## config.mk

```make
export PLATFORM = asap7
export DESIGN_NAME = instr_encoder
export DESIGN_NICKNAME = d
export VERILOG_FILES = /design/src/rtl/instr_encoder.sv
export SDC_FILE = /design/constraint.sdc
export NUM_CORES = 1
export LEC_CHECK = 0
export CAP_MARGIN = 25
export CORE_UTILIZATION = 65
export CORNER = BC
export DETAILED_ROUTE_END_ITERATION = 12
export DONT_BUFFER_PORTS = 1
export GPL_TIMING_DRIVEN = 1
export PLACE_DENSITY = 0.89
export SLEW_MARGIN = 20
export SYNTH_ARGS = -nofsm -noshare
export SYNTH_HDL_FRONTEND = slang
export SYNTH_SLANG_ARGS = --single-unit
```

## constraint.sdc

```tcl
# times in ps, capacitances in fF
create_clock -name CLK -period 570 [get_ports CLK]
set_input_delay 57 -clock CLK [delete_from_list [all_inputs] [get_ports CLK]]
set_output_delay 57 -clock CLK [all_outputs]
set_load 1 [all_outputs]
```

## src/rtl/instr_encoder.sv

```systemverilog
// Field-level MIPS instruction assembler: encodes a request into a 32-bit word, assigns it a
// sequential PC, resolves absolute branch/jump targets and streams it through a valid/ready register.
module instr_encoder #(
    parameter logic [31:0] BASE_PC = 32'hBFC0_0000,
    parameter int unsigned CNT_W   = 16
) (
    input  logic             CLK,
    input  logic             RESET_N,
    input  logic             IN_VALID,
    output logic             IN_READY,
    input  logic [1:0]       OP_CLASS,
    input  logic [5:0]       OP_CODE,
    input  logic [4:0]       RS,
    input  logic [4:0]       RT,
    input  logic [4:0]       RD,
    input  logic [4:0]       SHAMT,
    input  logic [5:0]       FUNCT,
    input  logic [15:0]      IMM,
    input  logic [31:0]      ADDR,
    input  logic             ABS,
    output logic             OUT_VALID,
    input  logic             OUT_READY,
    output logic [31:0]      OUT_INSTR,
    output logic [31:0]      OUT_PC,
    output logic             OUT_ILL,
    output logic [CNT_W-1:0] EMIT_CNT,
    output logic [CNT_W-1:0] ILL_CNT
);

    function automatic logic special_legal(input logic [5:0] f);
        case (f)
            6'h00, 6'h02, 6'h03, 6'h04, 6'h06, 6'h07, 6'h08, 6'h09, 6'h0C, 6'h0D,
            6'h10, 6'h11, 6'h12, 6'h13, 6'h18, 6'h19, 6'h1A, 6'h1B,
            6'h20, 6'h21, 6'h22, 6'h23, 6'h24, 6'h25, 6'h26, 6'h27, 6'h2A, 6'h2B: return 1'b1;
            default: return 1'b0;
        endcase
    endfunction

    function automatic logic primary_legal(input logic [5:0] op);
        case (op)
            6'h02, 6'h03, 6'h04, 6'h05, 6'h06, 6'h07, 6'h08, 6'h09, 6'h0A, 6'h0B, 6'h0C,
            6'h0D, 6'h0E, 6'h0F, 6'h14, 6'h15, 6'h16, 6'h20, 6'h21, 6'h22, 6'h23, 6'h24,
            6'h25, 6'h26, 6'h28, 6'h29, 6'h2A, 6'h2B, 6'h2E, 6'h30, 6'h31, 6'h38,
            6'h39: return 1'b1;
            default: return 1'b0;
        endcase
    endfunction

    function automatic logic primary_branch(input logic [5:0] op);
        case (op)
            6'h04, 6'h05, 6'h06, 6'h07, 6'h14, 6'h15, 6'h16: return 1'b1;
            default: return 1'b0;
        endcase
    endfunction

    function automatic logic regimm_legal(input logic [4:0] rt);
        case (rt)
            5'h00, 5'h01, 5'h10, 5'h11: return 1'b1;
            default: return 1'b0;
        endcase
    endfunction

    function automatic logic cop1_fmt_legal(input logic [4:0] fmt);
        case (fmt)
            5'h00, 5'h02, 5'h04, 5'h06, 5'h08, 5'h10, 5'h11: return 1'b1;
            default: return 1'b0;
        endcase
    endfunction

    logic             out_valid_q, out_valid_d;
    logic [31:0]      out_instr_q, out_instr_d;
    logic [31:0]      out_pc_q, out_pc_d;
    logic             out_ill_q, out_ill_d;
    logic [31:0]      next_pc_q, next_pc_d;
    logic [CNT_W-1:0] emit_cnt_q, emit_cnt_d;
    logic [CNT_W-1:0] ill_cnt_q, ill_cnt_d;

    logic        in_ready, accept, out_hs;
    logic [31:0] pc4, br_d;
    logic        br_ok, jmp_ok;
    logic [15:0] br_off;
    logic [25:0] jmp_tgt;
    logic        enc_legal, enc_is_br, enc_is_jmp, enc_ill;
    logic [31:0] enc_word;
    logic        unused_br_lsbs;

    // Branch offsets are relative to the delay-slot address of the word being assigned now.
    assign pc4     = next_pc_q + 32'd4;
    assign br_d    = ADDR - pc4;
    assign br_ok   = (ADDR[1:0] == 2'b00) && (br_d[31:17] == {15{br_d[17]}});
    assign br_off  = ABS ? br_d[17:2] : IMM;
    assign jmp_ok  = (ADDR[1:0] == 2'b00) && (ADDR[31:28] == pc4[31:28]);
    assign jmp_tgt = ABS ? ADDR[27:2] : {RS, RT, IMM};
    assign unused_br_lsbs = ^br_d[1:0];

    always_comb begin
        enc_legal  = 1'b0;
        enc_is_br  = 1'b0;
        enc_is_jmp = 1'b0;
        enc_word   = '0;
        unique case (OP_CLASS)
            2'd0: begin
                enc_legal = special_legal(OP_CODE);
                enc_word  = {6'b000000, RS, RT, RD, SHAMT, OP_CODE};
            end
            2'd1: begin
                enc_legal = !OP_CODE[5] && regimm_legal(OP_CODE[4:0]);
                enc_is_br = 1'b1;
                enc_word  = {6'b000001, RS, OP_CODE[4:0], br_off};
            end
            2'd2: begin
                enc_legal = primary_legal(OP_CODE);
                if (OP_CODE == 6'h02 || OP_CODE == 6'h03) begin
                    enc_is_jmp = 1'b1;
                    enc_word   = {OP_CODE, jmp_tgt};
                end else begin
                    enc_is_br = primary_branch(OP_CODE);
                    enc_word  = {OP_CODE, RS, RT, enc_is_br ? br_off : IMM};
                end
            end
            2'd3: begin
                enc_legal = !OP_CODE[5] && cop1_fmt_legal(OP_CODE[4:0]);
                if (OP_CODE[4:0] == 5'h08) begin
                    enc_is_br = 1'b1;
                    enc_word  = {6'b010001, OP_CODE[4:0], RT, br_off};
                end else if (OP_CODE[4:0] == 5'h10 || OP_CODE[4:0] == 5'h11) begin
                    enc_word = {6'b010001, OP_CODE[4:0], RT, RD, SHAMT, FUNCT};
                end else begin
                    enc_word = {6'b010001, OP_CODE[4:0], RT, RD, SHAMT, 6'b000000};
                end
            end
            default: ;
        endcase
        enc_ill = !enc_legal || (enc_is_br && ABS && !br_ok) || (enc_is_jmp && ABS && !jmp_ok);
        if (enc_ill) begin
            enc_word = '0;
        end
    end

    assign in_ready = !out_valid_q || OUT_READY;
    assign accept   = IN_VALID && in_ready;
    assign out_hs   = out_valid_q && OUT_READY;

    always_comb begin
        out_valid_d = out_valid_q;
        out_instr_d = out_instr_q;
        out_pc_d    = out_pc_q;
        out_ill_d   = out_ill_q;
        next_pc_d   = next_pc_q;
        emit_cnt_d  = emit_cnt_q;
        ill_cnt_d   = ill_cnt_q;
        // A new accept overwrites the register in the same cycle the old word drains.
        if (accept) begin
            out_valid_d = 1'b1;
            out_instr_d = enc_word;
            out_pc_d    = next_pc_q;
            out_ill_d   = enc_ill;
            next_pc_d   = pc4;
        end else if (out_hs) begin
            out_valid_d = 1'b0;
        end
        if (out_hs && emit_cnt_q != '1) begin
            emit_cnt_d = emit_cnt_q + CNT_W'(1);
        end
        if (out_hs && out_ill_q && ill_cnt_q != '1) begin
            ill_cnt_d = ill_cnt_q + CNT_W'(1);
        end
    end

    always_ff @(posedge CLK) begin
        if (!RESET_N) begin
            out_valid_q <= 1'b0;
            out_instr_q <= '0;
            out_pc_q    <= '0;
            out_ill_q   <= 1'b0;
            next_pc_q   <= BASE_PC;
            emit_cnt_q  <= '0;
            ill_cnt_q   <= '0;
        end else begin
            out_valid_q <= out_valid_d;
            out_instr_q <= out_instr_d;
            out_pc_q    <= out_pc_d;
            out_ill_q   <= out_ill_d;
            next_pc_q   <= next_pc_d;
            emit_cnt_q  <= emit_cnt_d;
            ill_cnt_q   <= ill_cnt_d;
        end
    end

    assign IN_READY  = in_ready;
    assign OUT_VALID = out_valid_q;
    assign OUT_INSTR = out_instr_q;
    assign OUT_PC    = out_pc_q;
    assign OUT_ILL   = out_ill_q;
    assign EMIT_CNT  = emit_cnt_q;
    assign ILL_CNT   = ill_cnt_q;

endmodule

```

==> results of run 1 <==
-- registers in the layout, summed over array words and instances (netlist names) --
register	cells
EMIT_CNT	16
OUT_VALID	1
OUT_PC	30
ILL_CNT	16
OUT_ILL	1
next_pc_q	30
OUT_INSTR	32
-- cells in the mapped netlist --
| master | count | area share |
|---|---|---|
| AND4x1 | 27 | 0.017 |
| OA31x2 | 8 | 0.011 |
| AOI21x1 | 16 | 0.012 |
| BUFx2 | 90 | 0.041 |
| NAND2x1 | 96 | 0.052 |
| AO31x2 | 1 | 0.0014 |
| AOI22x1 | 4 | 0.0036 |
| AOI221x1 | 3 | 0.0038 |
| XNOR2x2 | 50 | 0.050 |
| BUFx4f | 1 | 0.00072 |
| DFFHQNx1 | 126 | 0.23 |
| OA221x2 | 4 | 0.0058 |
| AO211x2 | 6 | 0.0087 |
| OA22x2 | 2 | 0.0018 |
| OAI22x1 | 1 | 0.00090 |
| FAx1 | 2 | 0.0025 |
| OA211x2 | 62 | 0.045 |
| NAND3x1 | 7 | 0.0070 |
| NAND3x2 | 1 | 0.0018 |
| AND2x2 | 61 | 0.033 |
| TIELOx1 | 1 | 0.00027 |
| NOR2x1 | 38 | 0.021 |
| AO222x2 | 1 | 0.0011 |
| OA21x2 | 72 | 0.046 |
| OR3x1 | 68 | 0.037 |
| AND3x2 | 19 | 0.012 |
| AOI211x1 | 12 | 0.013 |
| XOR2x2 | 29 | 0.029 |
| AND5x1 | 3 | 0.0022 |
| OR2x2 | 40 | 0.022 |
| INVx1 | 158 | 0.043 |
| AO32x1 | 12 | 0.0087 |
| AO22x1 | 6 | 0.0049 |
| BUFx6f | 9 | 0.0081 |
| AO221x1 | 50 | 0.045 |
| BUFx3 | 10 | 0.0054 |
| OR5x1 | 19 | 0.014 |
| AO21x1 | 89 | 0.048 |
| OAI21x1 | 21 | 0.015 |
| NOR3x1 | 17 | 0.017 |
| MAJx2 | 13 | 0.011 |
| AND3x1 | 77 | 0.042 |
| OA33x2 | 2 | 0.0018 |
| OR4x1 | 45 | 0.028 |
-- critical path, stage by stage, from the launching register on --
cell and delay [ps]:
DFFHQNx1 60, OR5x1 62, BUFx3 42, OR5x1 37, OA31x2 22, AND2x2 18
OR4x1 28, OA22x2 25, OA221x2 32, XOR2x2 22, OR5x1 31, OR5x1 34
AO211x2 23, NAND3x2 35, AND3x2 32
-- area by class of cell --
| class | count | area [sq um] |
|---|---|---|
| flip-flops and latches | 126 | 36.74 |
| tie cells | 2 | 0.08748 |
| well taps | 116 | 3.383 |
| multi-input cells | 984 | 108.7 |
| fillers | 1234 | 81.81 |
| clock inverters | 13 | 2.391 |
| repair buffers | 20 | 1.823 |
| clock buffers | 19 | 4.243 |
| inverters | 158 | 6.911 |
-- power by group --
part	internal, mW	switching (mW)	leakage [nW]
clock network	0.234	0.189	5.47
registers	0.350	0.00878	20.2
logic	0.107	0.0998	81.1
-- stage by stage --
step | util | hold slack (ps)
after floorplan | - | 44.90
after global placement | 0.6397 | 47.57
after detailed placement | 0.6397 | 48.24
after CTS | 0.6673 | 0.8779
after global routing | 0.6676 | 1.044
final | 0.6676 | 4.894
-- logic make-up after synthesis --
kind of cell             synth area share
XOR/XNOR                          0.07857
buffers and inverters             0.09783
other                           0.0002712
AO/OA/AOI/OAI                      0.2770
AND/OR/NAND/NOR                    0.3053
adder cells (fa/ha/maj)           0.01311
flip-flops                         0.2278
-- per-layer routing --
layer  vias to the layer above  wire length, microns  track usage
M5                           2                   175      0.04248
M2                        6777                  1260       0.3095
M3                        1070                  1828       0.2836
M1                        4765                     -            -
M6                           0                     0            0
M7                           -                     0            0
M4                         182                   542      0.05077
-- placed cells by master (no fill, tap or decap), types with 4 or more instances in the layout --
cell type  count
XNOR2x2       50
OR4x1         45
AND3x2        19
XOR2x2        29
MAJx2         13
OA21x2        72
AOI211x1      12
NAND3x1        7
OA221x2        4
AO221x1       50
AO22x1         6
DFFHQNx1     126
AND3x1        77
NOR2x1        38
AND4x1        27
AO21x1        89
INVx1        158
OA211x2       62
AOI21x1       16
BUFx10        16
AND2x2        61
OAI21x1       21
OR5x1         19
NOR3x1        17
OA31x2         8
AOI22x1        4
BUFx3         15
OR3x1         68
NAND2x1       96
AO211x2        6
OR2x2         40
AO32x1        12
INVx5          4
-- worst max-delay path by stage --
stage                       from       endpoint  slack [ps]
detailed placement  next_pc_q[4]   OUT_INSTR[1]          49
global placement    next_pc_q[4]   OUT_INSTR[2]          56
floorplan           next_pc_q[6]  OUT_INSTR[22]         107
finish              next_pc_q[4]  OUT_INSTR[11]          37
global route        next_pc_q[4]  OUT_INSTR[11]          29
CTS                 next_pc_q[4]   OUT_INSTR[1]          51
==> flow_metrics.tcl, run 1 <==
set metrics [dict create \
    layout.nets 1398 \
    rsz0062_at_grt "false" \
    cts_sinks 126 \
    path_clk_slew_ps 15 \
    dieArea_sq_um 315.1 \
    tns_ps 0 \
    powerDensity_nw_per_um2 6021 \
    placed_cell_area_sq_um 157.4 \
    finalNonFillerCells 1438 \
    synth-seq-cells 126 \
    whs_endpoint "next_pc_q[21]" \
    io_pins 186 \
    numCtsBuffers 17 \
    finalSetupViolCount 0 \
    drt_wl_total_microns 3806 \
    layout_setup_ws_ps 36.84 \
    drc_errors 0 \
    ff2ff_path_depth 14 \
    hold-path-cell-count 1 \
    core-area_sq_um 246.1 \
    cts_setup_buffers 0 \
    row_count 58 \
    synthDistinctLibCells 44 \
    worst_pin_slew_ps 187.9 \
    die_h_microns 17.75 \
    avgViaCountPerCell 8.898 \
    slew_headroom 0.4127 \
    power.leakage_nw 106.8 \
    finClkSkew_ps 4.604 \
    hold_start "RESET_N" \
    drt_iter0_drc 407 \
    finalCritPeriodShare 0.9354 \
    cts_resized 0 \
    power_mw 0.9891 \
    finalHoldViolCount 0 \
    avgSynthCellArea_sq_um 0.1169 \
    diodes 0 \
    drtPass1Iterations 5 \
    overflow 0 \
    port_buffers 0 \
    place.gp.congestion 0.5986 \
    regToRegSetupSlack_ps 37 \
    peakVddDrop_mv 3.152 \
    yosysWarnings 1 \
    h-tree-depth 4 \
    grt_max_degree 110 \
    rr_endpoint "OUT_INSTR[11]" \
    yosysSeqAreaShare 0.2278 \
    clockRootBuffer "BUFx4" \
    wl_per_cell_microns 2.647 \
    first_global_vias 11200 \
    final_cell_area_sq_um 164.3 \
    clockBufferDepth 2 \
    status "finished, final reports clean" \
    cts.hold.buffers_added 2 \
    slew_violations 0 \
    hold_class "in -> reg" \
    post-place-cells 1403 \
    pre_cts_ws_ps 49.22 \
    critPathKind "reg -> reg" \
    die_w_microns 17.75 \
    tritoncts "built" \
    syn_inst 1379 \
    hpwl_microns 2772 \
    grt.total_usage 0.1407 \
    ant_nets 0 \
    drive_gt1_frac 0.3200 \
    worstSetupEndpointType "flip-flop" \
    grt_pass1_wl_microns 5825 \
    arrival_ps 587 \
    clock.fmax_mhz 1876 \
    drv_cap 0 \
    synthesis.area_sq_um 161.3 \
    required_ps 624 \
    crit_path_max_fanout 27 \
    start_kind "flip-flop" \
    clk_latency_ps 64 \
    vias 12800 \
    initial_utilization 0.6553 \
    area_growth_pct 1.872 \
    finalCriticalPeriod_ps 533.2 \
    reg2reg_from "next_pc_q[4]" \
]
No activity file was read; power rests on OpenSTA's default activity.
==> run 2, diff against run 1 <==
--- a/config.mk
+++ b/config.mk
@@ -6,12 +6,12 @@
 export NUM_CORES = 1
 export LEC_CHECK = 0
 export CAP_MARGIN = 25
-export CORE_UTILIZATION = 65
+export CORE_UTILIZATION = 58
 export CORNER = BC
 export DETAILED_ROUTE_END_ITERATION = 12
 export DONT_BUFFER_PORTS = 1
 export GPL_TIMING_DRIVEN = 1
-export PLACE_DENSITY = 0.89
+export PLACE_DENSITY = 0.84
 export SLEW_MARGIN = 20
 export SYNTH_ARGS = -nofsm -noshare
 export SYNTH_HDL_FRONTEND = slang
==> constraint.sdc (replaced) <==
# times in ps, capacitances in fF
create_clock -name CLK -period 460 [get_ports CLK]
set_input_delay 46 -clock CLK [delete_from_list [all_inputs] [get_ports CLK]]
set_output_delay 46 -clock CLK [all_outputs]
set_load 1 [all_outputs]
==> run 2 against run 1 <==
The flow now finishes with violations (setup timing). Utilization is 3.9 points lower. Non-clock buffer count is 85 higher. Fmax is 15% higher. Clock power is 18% higher. Register-to-register slack worse by 39 ps. Critical path depth is 3 higher. Largest power group unchanged. Sequential share of layout area is 1.0 points lower. Total power is 24% higher. Count of clock-buffer cells in the layout is 2 higher. Setup slack worse by 39 ps.
==> flow_metrics.tcl, run 2 (synthesis gave the netlist of run 1 again) <==
set metrics [dict create \
    status "complete, but fails checks" \
    violations "setup timing" \
    first_global_vias 11580 \
    finClkSkew_ps 5.132 \
    required_ps 514 \
    slowest_delay_ps 49 \
    die_w_microns 18.67 \
    grt_max_degree 50 \
    hold_start "IN_VALID" \
    drt_iter0_drc 503 \
    hpwl_microns 2929 \
    ff2ff_path_depth 17 \
    clockBufferDepth 2 \
    wl_per_cell_microns 2.701 \
    m2_usage 0.2961 \
    initial_utilization 0.5887 \
    hold_class "in -> reg" \
    crit_path_max_fanout 10 \
    worst_pin_slew_ps 193.6 \
    layout_common_cells "INVx1 (157), DFFHQNx1 (126), NAND2x1 (95), AO21x1 (89), AND3x1 (77)" \
    clk_latency_ps 65 \
    drv_cap 0 \
    layout_commonest_cell "INVx1" \
    clockRootBuffer "BUFx4" \
    slew_violations 0 \
    numCtsBuffers 17 \
    start_kind "flip-flop" \
    layout.nets 1483 \
    finalHoldViolCount 0 \
    rr_endpoint "OUT_INSTR[22]" \
    die_h_microns 18.67 \
    rsz0062_at_grt "true" \
    powerDensity_nw_per_um2 7145 \
    peakVddDrop_mv 4.645 \
    drtPass1Iterations 4 \
    drc_errors 0 \
    arrival_ps 517 \
    cp_slowest_cell "OR5x2" \
    overflow 0 \
    vias 13260 \
    whs_endpoint "next_pc_q[27]" \
    dieArea_sq_um 348.7 \
    place.gp.congestion 0.5929 \
    port_buffers 0 \
    area_growth_pct 6.700 \
    crit_chain "OR5x2, BUFx3, BUFx2, OA31x2, OA21x2, BUFx3, OR4x1, OA22x2, OA221x2, BUFx6f, OA221x2, AND2x2, OR5x1, AO211x2, NAND3x2, BUFx6f, AND3x2" \
    largest_register_ffs 32 \
    ant_nets 0 \
    regToRegSetupSlack_ps -3 \
    core-area_sq_um 273.9 \
    reg2reg_from "next_pc_q[2]" \
    grt_pass1_wl_microns 6067 \
    diodes 0 \
    drt_wl_total_microns 4130 \
    pre_cts_ws_ps -0.2135 \
    path_clk_slew_ps 13 \
    h-tree-depth 4 \
    cts_sinks 126 \
    finalCritPeriodShare 1.006 \
    m3_usage 0.2699 \
    slew_headroom 0.3949 \
    finalSetupViolCount 20 \
    tritoncts "built" \
    avgViaCountPerCell 8.670 \
    grt.total_usage 0.1360 \
    drive_gt1_frac 0.3653 \
    critPathKind "reg -> reg" \
    row_count 61 \
    layout_setup_ws_ps -2.645 \
    hold-path-cell-count 2 \
    use_m4 0.06026 \
    power_mw 1.229 \
    finalCriticalPeriod_ps 462.6 \
    worstSetupEndpointType "flip-flop" \
    power.leakage_nw 116.3 \
    busiest_layer "M2" \
    clock.fmax_mhz 2161 \
    io_pins 186 \
]
## run 2: worst max-delay path by stage
| stage | startpoint | to | slack, ps | depth (start not counted) |
|---|---|---|---|---|
| after global placement | next_pc_q[2] | OUT_INSTR[11] | 4 | 18 |
| after detailed placement | next_pc_q[5] | OUT_INSTR[13] | -0.2 | 17 |
| after floorplan | next_pc_q[2] | OUT_INSTR[22] | 0.1 | 17 |
| after CTS | next_pc_q[2] | OUT_INSTR[13] | 2 | 18 |
| final | next_pc_q[2] | OUT_INSTR[22] | -3 | 17 |
| after global routing | next_pc_q[2] | OUT_INSTR[26] | -10 | 19 |
## run 2: power by group
group / switching, mW / total (mW) / internal, mW
registers: 0.00654 / 0.440 / 0.434
clock network: 0.214 / 0.499 / 0.285
logic: 0.139 / 0.290 / 0.152
## run 2: per-layer routing
layer | up-vias | wire length [microns]
M5 | 0 | 189
M2 | 7013 | 1358
M6 | 0 | 0
M3 | 1130 | 1963
M7 | - | 0
M4 | 178 | 618
M1 | 4935 | -
## run 2: critical path: cells and delay by family (launching register included)
family,cells,cell delay (ps)
AO/OA/AOI/OAI,6,147
buffers and inverters,5,94
flip-flops,1,41
AND/OR/NAND/NOR,6,162
## run 2: area by class of cell
class,count,area (sq um)
Fill cell,1327,101.9
Tie cell,2,0.08748
Sequential cell,126,36.74
Clock buffer,21,4.345
Tap cell,122,3.558
Timing Repair Buffer,105,9.754
Multi-Input combinational cell,984,108.9
Clock inverter,11,1.779
Inverter,158,6.926
## run 2: metrics by stage
stage | hold WS (ps) | area (sq um) | utilization | instances | TNS, ps
6_report | 3.172 | 172.1 | 0.6281 | 1529 | -18.29
5_1_grt | 2.025 | 172.1 | 0.6281 | 1529 | -200.8
4_1_cts | 0.09776 | 170.0 | 0.6205 | 1510 | 0
3_5_place_dp | 48.12 | 162.9 | 0.5947 | 1465 | -0.3408
3_3_place_gp | 47.69 | 162.9 | 0.5947 | 1465 | 0
2_1_floorplan | 44.90 | 161.3 | - | 1380 | 0
## run 2: timing repair
action	CTS	global route
setup endpoints to repair	0	32
setup buffers	0	14
gates resized for setup	0	14
hold endpoints to repair	29	4
hold buffers	13	2
